$ cat config.mk
export PLATFORM = ihp-sg13g2
export DESIGN_NAME = truth_table_scanner
export DESIGN_NICKNAME = d
export VERILOG_FILES = /design/src/rtl/truth_table_scanner.sv
export SDC_FILE = /design/constraint.sdc
export NUM_CORES = 1
export LEC_CHECK = 0
export ABC_AREA = 0
export CORE_MARGIN = 24
export CORE_UTILIZATION = 60
export CTS_CLUSTER_SIZE = 8
export DETAILED_ROUTE_END_ITERATION = 12
export DONT_BUFFER_PORTS = 1
export PLACE_DENSITY_LB_ADDON = 0.15
export SLEW_MARGIN = 10
export SYNTH_ARGS = -nofsm -noshare
export SYNTH_HDL_FRONTEND = slang
export SYNTH_SLANG_ARGS = --single-unit
$ cat constraint.sdc
create_clock -name clk -period 1.7 [get_ports clk]
set_input_delay 0.34 -clock clk [delete_from_list [all_inputs] [get_ports clk]]
set_output_delay 0.34 -clock clk [all_outputs]
set_load 0.01 [all_outputs]
$ cat src/rtl/truth_table_scanner.sv
// truth_table_scanner
// Drives every input vector 0..2**N_IN-1 into a combinational block, waits
// SETTLE cycles for it to settle, samples its single output, and builds the
// captured truth table. The capture is compared bit-by-bit against a reference
// table latched at start; the mismatch count and a pass flag are reported
// together with a one-cycle done pulse.
module truth_table_scanner #(
    parameter int N_IN   = 4,
    parameter int SETTLE = 1
) (
    input  logic                   clk,
    input  logic                   rst,
    input  logic                   start,
    input  logic [(1<<N_IN)-1:0]   expected,
    output logic [N_IN-1:0]        dut_in,
    input  logic                   dut_y,
    output logic                   busy,
    output logic                   done,
    output logic [(1<<N_IN)-1:0]   table_out,
    output logic [N_IN:0]          mismatch_cnt,
    output logic                   pass
);

    localparam int TW = 1 << N_IN;
    // Settle counter only needs to hold SETTLE; keep at least one bit so the
    // SETTLE=0 build still elaborates cleanly.
    localparam int SW = (SETTLE > 0) ? $clog2(SETTLE + 1) : 1;
    localparam logic [SW-1:0]   SETTLE_LD = SW'(SETTLE);
    localparam logic [SW-1:0]   SETTLE_ONE = SW'(1);
    localparam logic [N_IN:0]   CNT_MAX = (N_IN + 1)'(TW);
    localparam logic [N_IN:0]   CNT_ONE = (N_IN + 1)'(1);
    localparam logic [N_IN-1:0] IDX_ONE = N_IN'(1);

    typedef enum logic [1:0] {
        S_IDLE    = 2'd0,
        S_WAIT    = 2'd1,
        S_CAPTURE = 2'd2,
        S_DONE    = 2'd3
    } state_t;

    state_t            state_q, state_d;
    logic [N_IN-1:0]   idx_q, idx_d;
    logic [SW-1:0]     settle_q, settle_d;
    logic [TW-1:0]     exp_q, exp_d;
    logic [TW-1:0]     table_q, table_d;
    logic [N_IN:0]     cnt_q, cnt_d;
    logic              busy_q, busy_d;
    logic              done_q, done_d;
    logic              pass_q, pass_d;
    logic              last_vec;
    logic              bit_miss;

    // The terminal-vector test is done on the current index, before any
    // increment, so idx never wraps back to 0 inside a scan.
    assign last_vec = &idx_q;
    assign bit_miss = (dut_y != exp_q[idx_q]);

    // State register
    always_ff @(posedge clk or posedge rst) begin
        if (rst) begin
            state_q <= S_IDLE;
        end else begin
            state_q <= state_d;
        end
    end

    // Next-state logic
    always_comb begin
        state_d = state_q;
        case (state_q)
            S_IDLE: begin
                if (start) begin
                    if (SETTLE > 0) state_d = S_WAIT;
                    else            state_d = S_CAPTURE;
                end
            end
            S_WAIT: begin
                if (settle_q == SETTLE_ONE) state_d = S_CAPTURE;
            end
            S_CAPTURE: begin
                if (last_vec) begin
                    state_d = S_DONE;
                end else if (SETTLE > 0) begin
                    state_d = S_WAIT;
                end else begin
                    state_d = S_CAPTURE;
                end
            end
            S_DONE: begin
                state_d = S_IDLE;
            end
            default: state_d = S_IDLE;
        endcase
    end

    // Datapath and output next-values for each state
    always_comb begin
        idx_d    = idx_q;
        settle_d = settle_q;
        exp_d    = exp_q;
        table_d  = table_q;
        cnt_d    = cnt_q;
        busy_d   = busy_q;
        done_d   = 1'b0;
        pass_d   = pass_q;
        case (state_q)
            S_IDLE: begin
                if (start) begin
                    exp_d    = expected;
                    table_d  = '0;
                    cnt_d    = '0;
                    pass_d   = 1'b0;
                    idx_d    = '0;
                    busy_d   = 1'b1;
                    settle_d = SETTLE_LD;
                end
            end
            S_WAIT: begin
                settle_d = settle_q - SETTLE_ONE;
            end
            S_CAPTURE: begin
                table_d[idx_q] = dut_y;
                if (bit_miss && (cnt_q != CNT_MAX)) begin
                    cnt_d = cnt_q + CNT_ONE;
                end
                if (last_vec) begin
                    // pass is taken from the updated count so it already
                    // includes the final vector when done is seen.
                    busy_d = 1'b0;
                    done_d = 1'b1;
                    pass_d = (cnt_d == '0);
                end else begin
                    idx_d    = idx_q + IDX_ONE;
                    settle_d = SETTLE_LD;
                end
            end
            S_DONE: begin
                // Return the driven vector to 0 for the idle period.
                idx_d = '0;
            end
            default: begin
                idx_d = '0;
            end
        endcase
    end

    // Datapath and output registers; everything clears on reset so no
    // partial scan result survives
    always_ff @(posedge clk or posedge rst) begin
        if (rst) begin
            idx_q    <= '0;
            settle_q <= '0;
            exp_q    <= '0;
            table_q  <= '0;
            cnt_q    <= '0;
            busy_q   <= 1'b0;
            done_q   <= 1'b0;
            pass_q   <= 1'b0;
        end else begin
            idx_q    <= idx_d;
            settle_q <= settle_d;
            exp_q    <= exp_d;
            table_q  <= table_d;
            cnt_q    <= cnt_d;
            busy_q   <= busy_d;
            done_q   <= done_d;
            pass_q   <= pass_d;
        end
    end

    assign dut_in       = idx_q;
    assign busy         = busy_q;
    assign done         = done_q;
    assign table_out    = table_q;
    assign mismatch_cnt = cnt_q;
    assign pass         = pass_q;

endmodule

==> results of run 1 <==
kinds of logic (layout without fill, tap and decap cells):
family          Yosys count  after routing  share of synthesized area
buf+inv                  22             42                     0.0529
mux                      40             40                      0.181
simple gates             89             89                      0.180
flops                    47             47                      0.529
compound gates           25             25                     0.0566
synthesized netlist by cell type, types with 4 or more instances:
cell,number,area share
buf_1,6,0.010
a22oi_1,4,0.010
nand3_1,6,0.013
dfrbpq_1,47,0.53
inv_1,10,0.013
o21ai_1,11,0.023
a21oi_1,7,0.015
nand2_1,34,0.057
mux2_1,35,0.15
nand4_1,4,0.010
nor2_1,11,0.018
and2_1,18,0.038
registers in the layout, summed over array words and instances (netlist names):
| signal | cells |
|---|---|
| busy | 1 |
| state_q | 2 |
| table_out | 16 |
| exp_q | 16 |
| dut_in | 4 |
| mismatch_cnt | 5 |
| pass | 1 |
| done | 1 |
| settle_q | 1 |
where the power goes:
part / internal, µW / switching, µW
clock: 196 / 216
combinational: 381 / 336
sequential: 1900 / 185
metal layers:
layer | track usage | routed length (µm) | share of wire | vias up
Metal1 | - | - | - | 850
Metal3 | 0.0955 | 3420 | 0.46 | 25
Metal5 | 0 | 0 | 0 | -
Metal4 | 0 | 109 | 0.015 | 0
Metal2 | 0.152 | 3860 | 0.52 | 741
per-stage QoR:
stage          total power (µW)  instances  hold slack [ns]  worst slack [ns]   util
2_1_floorplan              2650        223            0.281             0.272      -
3_3_place_gp               2780        233            0.290             0.198  0.644
3_5_place_dp               2830        233            0.308             0.124  0.644
4_1_cts                    3240        243            0.221             0.114  0.664
5_1_grt                    3380        243            0.210            0.0205  0.664
6_report                   3220        243            0.219             0.126  0.664
cell type report:
| cell class | count | area share |
|---|---|---|
| clock inverter | 1 | 0.00122 |
| inverter | 11 | 0.0138 |
| sequential | 47 | 0.514 |
| multi-input combinational | 154 | 0.407 |
| clock buffer | 9 | 0.0292 |
| timing repair buffer | 21 | 0.0348 |
worst max path at each step:
stage | start | endpoint | slack (ns)
2_1_floorplan | dut_in[3]$_DFFE_PP0P_ | mismatch_cnt[4]$_DFFE_PP0P_ | 0.27
3_3_place_gp | dut_in[1]$_DFFE_PP0P_ | mismatch_cnt[4]$_DFFE_PP0P_ | 0.20
3_5_place_dp | dut_in[1]$_DFFE_PP0P_ | mismatch_cnt[4]$_DFFE_PP0P_ | 0.12
4_1_cts | dut_in[1]$_DFFE_PP0P_ | mismatch_cnt[4]$_DFFE_PP0P_ | 0.11
5_1_grt | dut_in[1]$_DFFE_PP0P_ | mismatch_cnt[4]$_DFFE_PP0P_ | 0.02
6_report | dut_in[1]$_DFFE_PP0P_ | mismatch_cnt[4]$_DFFE_PP0P_ | 0.13
worst max-delay path, cell delays in order (launching register included):
cell and delay, ns:
dfrbpq_1 0.33, mux4_1 0.31, nand4_1 0.06, nand4_1 0.23, nor4_2 0.22, mux2_1 0.20, a21o_1 0.11
==> flow_metrics.py, run 1 <==
metrics = {
    "cells_and_area": {
        "nets": 264,
        "layout_commonest_cell": "dfrbpq_1",
        "drive_gt1_frac": 0.0741,
        "postLayoutCellArea_um2": 4480,
        "nFillCells": 331,
        "syn_to_final_growth_pct": 2.83,
        "regArea_um2": 2300,
        "final_cell_mix": "47 x dfrbpq_1, 35 x mux2_1, 34 x nand2_1, 19 x buf_1, 18 x and2_1",
        "multi_input_comb_area_um2": 1820,
        "diodes": 0,
    },
    "yosys": {
        "ys_seq_area_frac": 0.529,
        "syn-cell-area_um2": 4350,
        "synthDistinctLibCells": 29,
        "synthCells": 223,
        "synthFlopType": "dfrbpq_1",
        "syn_area_per_cell_um2": 19.5,
        "yosysWarnings": 1,
        "synthesis.nets": 243,
        "yosys_register_bits": 47,
    },
    "hold_path": {
        "hold_end": "table_out[15]$_DFFE_PP0P_",
        "hp-start": "dut_y",
        "hold_class": "primary input to register",
        "whs_path_depth": 2,
    },
    "clocking": {
        "cts_resized": 0,
        "clk_latency_ns": 0.23,
        "postCtsHoldBufs": 0,
        "cts_tree": "built",
        "cts_setup_buffers": 0,
        "ctsRootBufferMaster": "buf_4",
        "cts_made_buffers": 9,
        "htreeDepth": 3,
        "cts_buffer_depth": 2,
        "clk_pin_slew_ns": 0.04,
        "numClockSinks": 47,
    },
    "setup_path": {
        "crit_path_max_fanout": 7,
        "required_ns": 1.82,
        "timing.rr.start": "dut_in[1]$_DFFE_PP0P_",
        "r2r_end": "mismatch_cnt[4]$_DFFE_PP0P_",
        "worstSetupEndpointType": "register",
        "rrSetupSlack_ns": 0.13,
        "critPathLaunchType": "register",
        "critPathKind": "register to register",
        "arrival_ns": 1.69,
        "reg2regPathDepth": 6,
    },
    "route": {
        "drc_errors": 0,
        "wirelength_mm": 7.39,
        "dr.pass1.iters": 4,
        "drt_iter0_markers": 98,
        "antenna_left": 0,
        "wire_per_inst_um": 30.4,
        "vias": 1616,
        "vias_per_cell": 6.65,
    },
    "global_route": {
        "grt_first_pass_wirelength_mm": 11.8,
        "grt_usage": 0.0603,
        "grt_pass1_vias": 1678,
        "grt-ovfl-total": 0,
        "grt_max_degree": 23,
        "antenna_found_initial": 0,
    },
    "sta": {
        "period_needed_ns": 1.57,
        "hold_viol": 0,
        "relSlewSlack": 0.873,
        "period_share": 0.926,
        "worstMarginPinSlew_ns": 0.317,
        "drv_fanout": 0,
        "rsz0062_at_grt": "no",
        "tns_ns": 0,
        "max_freq_mhz": 635,
        "slew_viol_final": 0,
        "clock_skew_ns": 0.00446,
        "setup_viol": 0,
    },
    "place": {
        "hpwl_mm": 5.97,
        "portBuffers": 0,
        "placed_cell_area_um2": 4340,
        "gp_congestion": 0.529,
    },
    "die": {
        "initial_core_util": 0.646,
        "io_pins": 48,
        "die_w_um": 133,
        "die_area_um2": 17700,
        "taps": 0,
        "rows": 21,
        "core_um2": 6740,
        "die-height_um": 133,
    },
    "job": {
        "maxCapViolations": 0,
    },
    "power_and_ir_drop": {
        "powerDensity_nw_per_um2": 718,
        "p_leak_uw": 0.162,
        "max-vdd-ir-drop_uv": 6480,
    },
    "outcome": {
        "status": "complete, no violations",
    },
}
Power figures use the tool's default switching activity.
==> run 2, diff against run 1 <==
--- a/config.mk
+++ b/config.mk
@@ -11,7 +11,9 @@
 export CTS_CLUSTER_SIZE = 8
 export DETAILED_ROUTE_END_ITERATION = 12
 export DONT_BUFFER_PORTS = 1
+export HOLD_SLACK_MARGIN = 0.05
 export PLACE_DENSITY_LB_ADDON = 0.15
+export REMOVE_ABC_BUFFERS = 1
 export SLEW_MARGIN = 10
 export SYNTH_ARGS = -nofsm -noshare
 export SYNTH_HDL_FRONTEND = slang
==> constraint.sdc (replaced) <==
create_clock -name clk -period 1.7 [get_ports clk]
set_input_delay 0.34 -clock clk [delete_from_list [all_inputs] [get_ports clk]]
set_output_delay 0.34 -clock clk [all_outputs]
set_load 0.05 [all_outputs]
==> run 2 against run 1 <==
Compared with the run above: die area is the same; combinational power grew 4.7%; utilization is the same; sequential power grew 4%; clock power grew 1%; critical path type unchanged; critical endpoint unchanged; largest cell class unchanged; highest routed layer unchanged.
==> flow_metrics.py, run 2 (synthesis results as in run 1) <==
metrics = {
    "route": {
        "wire_per_inst_um": 31.3,
        "dr.pass1.iters": 4,
        "wl_metal3_mm": 3.56,
        "drt_iter0_markers": 83,
        "drc_errors": 0,
        "wirelength_mm": 7.60,
        "antenna_left": 0,
        "wl_metal4_um": 386,
        "metal2Wirelength_mm": 3.65,
        "vias": 1690,
        "vias_per_cell": 6.95,
    },
    "setup_path": {
        "crit_chain": "mux4_1 > nand4_1 > nand4_1 > nor4_2 > mux2_1 > a21o_1",
        "worst-path-stages": 6,
        "crit_path_max_fanout": 7,
        "required_ns": 1.82,
        "slowest_delay_ns": 0.29,
        "setup.worst_path.start": "dut_in[1]$_DFFE_PP0P_",
        "r2r_end": "mismatch_cnt[4]$_DFFE_PP0P_",
        "crit_top_cell": "nand4_1",
        "critPathBufInv": 0,
        "worstSetupEndpointType": "register",
        "critPathKind": "register to register",
        "critPathLaunchType": "register",
        "arrival_ns": 1.66,
        "slowest_stage": "dfrbpq_1",
        "rrSetupSlack_ns": 0.16,
        "crit_family": "simple AND/OR/NAND/NOR gates",
        "reg2regPathDepth": 6,
        "crit_end": "mismatch_cnt[4]$_DFFE_PP0P_",
        "timing.rr.start": "dut_in[1]$_DFFE_PP0P_",
    },
    "hold_path": {
        "hold_class": "primary input to register",
        "whs_path_depth": 2,
    },
    "sta": {
        "whs_ns": 0.205,
        "rsz0062_at_grt": "no",
        "setup_viol": 0,
        "max_freq_mhz": 650,
        "slew_viol_final": 0,
        "period_needed_ns": 1.54,
        "period_share": 0.905,
        "relSlewSlack": 0.866,
        "hold_viol": 0,
        "drv_fanout": 0,
        "clock_skew_ns": 0.00663,
        "tns_ns": 0,
        "worstMarginPinSlew_ns": 0.336,
    },
    "cells_and_area": {
        "drive_gt1_frac": 0.0741,
        "syn_to_final_growth_pct": 2.83,
        "diodes": 0,
        "final_cell_mix": "47 x dfrbpq_1, 35 x mux2_1, 34 x nand2_1, 19 x buf_1, 18 x and2_1",
        "nets": 264,
        "layout_commonest_cell": "dfrbpq_1",
    },
    "clocking": {
        "htreeDepth": 3,
        "ctsRootBufferMaster": "buf_4",
        "cts_buffer_depth": 2,
        "numClockSinks": 47,
        "cts_made_buffers": 9,
        "cts_setup_buffers": 0,
        "postCtsHoldBufs": 0,
        "clk_latency_ns": 0.23,
        "cts_resized": 0,
        "cts_tree": "built",
        "clk_pin_slew_ns": 0.05,
    },
    "die": {
        "io_pins": 48,
        "core_um2": 6740,
        "die-height_um": 133,
        "die_w_um": 133,
        "initial_core_util": 0.646,
        "die_area_um2": 17700,
        "rows": 21,
        "taps": 0,
    },
    "outcome": {
        "status": "complete, no violations",
    },
    "place": {
        "hpwl_mm": 6.11,
        "gp_congestion": 0.515,
        "portBuffers": 0,
    },
    "power_and_ir_drop": {
        "max-vdd-ir-drop_uv": 7990,
        "powerDensity_nw_per_um2": 745,
        "p_leak_uw": 0.166,
    },
    "global_route": {
        "grt_usage": 0.0621,
        "grt_first_pass_wirelength_mm": 11.9,
        "grt-ovfl-total": 0,
        "antenna_found_initial": 0,
        "grt_max_degree": 23,
        "grt_pass1_vias": 1700,
    },
    "job": {
        "maxCapViolations": 0,
    },
}
[run 2: area by class of cell]
class	instances	area (µm²)
inverters	11	61.7
multi-input cells	154	1820
fillers	309	2270
clock buffers	9	131
clock inverters	1	5.44
repair buffers	21	156
flip-flops and latches	47	2300
[run 2: through the flow]
stage          instance area, µm²  power [µW]  utilization  setup WS [ns]  cells
5_1_grt                      4480        3510        0.664         0.0651    243
6_report                     4480        3340        0.664          0.161    243
2_1_floorplan                4190        2720            -          0.100    212
3_3_place_gp                 4340        2890        0.644          0.261    233
4_1_cts                      4480        3360        0.664          0.164    243
3_5_place_dp                 4340        2940        0.644          0.177    233
[run 2: routing by layer]
| metal | share of wire | global-route usage | vias to the layer above |
|---|---|---|---|
| Metal1 | - | - | 846 |
| Metal2 | 0.48 | 0.158 | 770 |
| Metal3 | 0.47 | 0.0973 | 74 |
| Metal4 | 0.051 | 0 | 0 |
| Metal5 | 0 | 0 | - |
[run 2: power by group]
group / total [µW] / switching (µW) / internal [µW]
logic: 750 / 368 / 381
registers: 2170 / 266 / 1900
clock network: 418 / 222 / 196
total: 3340 / 856 / 2480
[run 2: worst min-delay path by stage]
stage,start,endpoint
2_1_floorplan,settle_q$_DFFE_PP0P_,state_q[0]$_DFFE_PP0P_
3_3_place_gp,settle_q$_DFFE_PP0P_,state_q[0]$_DFFE_PP0P_
3_5_place_dp,settle_q$_DFFE_PP0P_,state_q[0]$_DFFE_PP0P_
5_1_grt,dut_y,table_out[15]$_DFFE_PP0P_
4_1_cts,dut_y,table_out[15]$_DFFE_PP0P_
6_report,dut_y,table_out[15]$_DFFE_PP0P_
[run 2: worst reg2reg max path: stages, from the launching register on]
cell	delay (ns)
dfrbpq_1	0.29
mux4_1	0.29
nand4_1	0.06
nand4_1	0.26
nor4_2	0.22
mux2_1	0.20
a21o_1	0.10
==> run 3, diff against run 2 <==
==> constraint.sdc (replaced) <==
create_clock -name clk -period 1.5 [get_ports clk]
set_input_delay 0.3 -clock clk [delete_from_list [all_inputs] [get_ports clk]]
set_output_delay 0.3 -clock clk [all_outputs]
set_load 0.05 [all_outputs]
==> run 3 against run 2 <==
Compared with the run above: clock power grew 13%; global-route usage shrank 0.13 points; final area grew 1.9%; utilization grew 1.3 points; die area is the same; combinational power grew 29%; critical path depth grew 1; first-iteration DRC count shrank 8.4%; sequential share of layout area shrank 0.90 points; sequential power grew 9.2%; non-clock buffer count grew 8; setup slack lost 0.061 ns.
==> flow_metrics.py, run 3 (synthesis results as in run 1) <==
metrics = {
    "global_route": {
        "grt_first_pass_wirelength_mm": 11.7,
        "grt_pass1_vias": 1690,
        "grt_usage": 0.0608,
        "antenna_found_initial": 0,
        "grt-ovfl-total": 0,
        "grt_max_degree": 23,
    },
    "clocking": {
        "cts_buffer_depth": 2,
        "cts_setup_buffers": 0,
        "clk_latency_ns": 0.23,
        "htreeDepth": 3,
        "cts_tree": "built",
        "numClockSinks": 47,
        "clk_pin_slew_ns": 0.04,
        "ctsRootBufferMaster": "buf_4",
        "cts_made_buffers": 9,
    },
    "power_and_ir_drop": {
        "power_uw": 3800,
        "powerDensity_nw_per_um2": 833,
        "p_leak_uw": 0.159,
        "max-vdd-ir-drop_uv": 5600,
    },
    "hold_path": {
        "hp-start": "dut_y",
        "hold_class": "primary input to register",
        "hold_end": "table_out[15]$_DFFE_PP0P_",
        "whs_path_depth": 2,
    },
    "sta": {
        "tns_ns": 0,
        "clock_skew_ns": 0.00369,
        "worstMarginPinSlew_ns": 0.359,
        "worst_slack_ns": 0.100,
        "period_share": 0.933,
        "rsz0062_at_grt": "no",
        "period_needed_ns": 1.40,
        "max_freq_mhz": 714,
        "hold_viol": 0,
        "relSlewSlack": 0.857,
        "drv_fanout": 0,
        "slew_viol_final": 0,
        "setup_viol": 0,
    },
    "route": {
        "antenna_left": 0,
        "wire_per_inst_um": 29.8,
        "wirelength_mm": 7.47,
        "dr.pass1.iters": 4,
        "drc_errors": 0,
        "drt_iter0_markers": 76,
        "vias_per_cell": 6.65,
        "vias": 1669,
    },
    "setup_path": {
        "arrival_ns": 1.50,
        "timing.rr.start": "dut_in[1]$_DFFE_PP0P_",
        "slowest_stage": "mux4_1",
        "reg2regPathDepth": 7,
        "crit_top_cell": "nand4_1",
        "worstSetupEndpointType": "register",
        "slowest_delay_ns": 0.27,
        "critPathLaunchType": "register",
        "r2r_end": "mismatch_cnt[0]$_DFFE_PP0P_",
        "rrSetupSlack_ns": 0.1,
        "critPathKind": "register to register",
        "crit_path_max_fanout": 7,
        "required_ns": 1.60,
        "crit_chain": "mux4_1 > nand4_1 > nand4_1 > buf_1 > or2_2 > mux2_1 > o21ai_1",
    },
    "cells_and_area": {
        "layout_commonest_cell": "dfrbpq_1",
        "final_cell_mix": "45 x dfrbpq_1, 35 x mux2_1, 34 x nand2_1, 24 x buf_1, 18 x and2_1",
        "nets": 272,
        "final_cell_count_no_fill": 251,
        "postLayoutCellArea_um2": 4570,
        "drive_gt1_frac": 0.0916,
        "syn_to_final_growth_pct": 4.83,
        "diodes": 0,
    },
    "place": {
        "dp_slack_ns": 0.0299,
        "placed_cell_area_um2": 4420,
        "gp_congestion": 0.507,
        "dp_cells": 241,
        "hpwl_mm": 5.98,
        "portBuffers": 0,
    },
    "die": {
        "taps": 0,
        "io_pins": 48,
        "die-height_um": 133,
        "initial_core_util": 0.646,
        "rows": 21,
        "die_area_um2": 17700,
        "die_w_um": 133,
        "core_um2": 6740,
    },
    "outcome": {
        "status": "complete, no violations",
    },
    "job": {
        "maxCapViolations": 0,
    },
}
-- run 3: area by class of cell --
type / count / area [µm²]
sequential: 47 / 2310
fill: 321 / 2180
multi-input combinational: 154 / 1820
timing repair buffer: 29 / 240
clock buffer: 9 / 131
inverter: 11 / 61.7
clock inverter: 1 / 5.44
-- run 3: critical path, delay by kind of cell (launching register included) --
kind | cells | cell delay, ns
buf+inv | 1 | 0.13
simple gates | 3 | 0.40
mux | 2 | 0.40
compound gates | 1 | 0.08
flops | 1 | 0.25
-- run 3: timing repair --
action,4_1_cts,5_1_grt
gates resized for setup,0,3
hold buffers,0,0
endpoints found under the setup margin,0,6
-- run 3: how the worst max path moves through the flow --
stage | startpoint | end | slack, ns | depth (start not counted)
floorplan | dut_in[3]$_DFFE_PP0P_ | mismatch_cnt[4]$_DFFE_PP0P_ | -0.1 | 6
global placement | dut_in[1]$_DFFE_PP0P_ | mismatch_cnt[4]$_DFFE_PP0P_ | 0.10 | 6
detailed placement | dut_in[1]$_DFFE_PP0P_ | mismatch_cnt[0]$_DFFE_PP0P_ | 0.03 | 7
CTS | dut_in[1]$_DFFE_PP0P_ | mismatch_cnt[0]$_DFFE_PP0P_ | 0.02 | 7
global route | dut_in[1]$_DFFE_PP0P_ | mismatch_cnt[1]$_DFFE_PP0P_ | 0.05 | 7
finish | dut_in[1]$_DFFE_PP0P_ | mismatch_cnt[0]$_DFFE_PP0P_ | 0.1 | 7
-- run 3: power by group --
group | total, µW | internal, µW | switching [µW]
Combinational | 964 | 459 | 504
Sequential | 2370 | 2160 | 211
Clock | 472 | 222 | 250
-- run 3: stage by stage --
stage | utilization | hold WS, ns
global route | 0.677 | 0.155
global placement | 0.655 | 0.297
finish | 0.677 | 0.171
detailed placement | 0.655 | 0.311
CTS | 0.676 | 0.170
floorplan | - | 0.281
-- run 3: layer usage --
metal	routed length, µm	global-route usage
Metal5	0	0
Metal4	113	0
Metal3	3520	0.0989
Metal2	3830	0.150
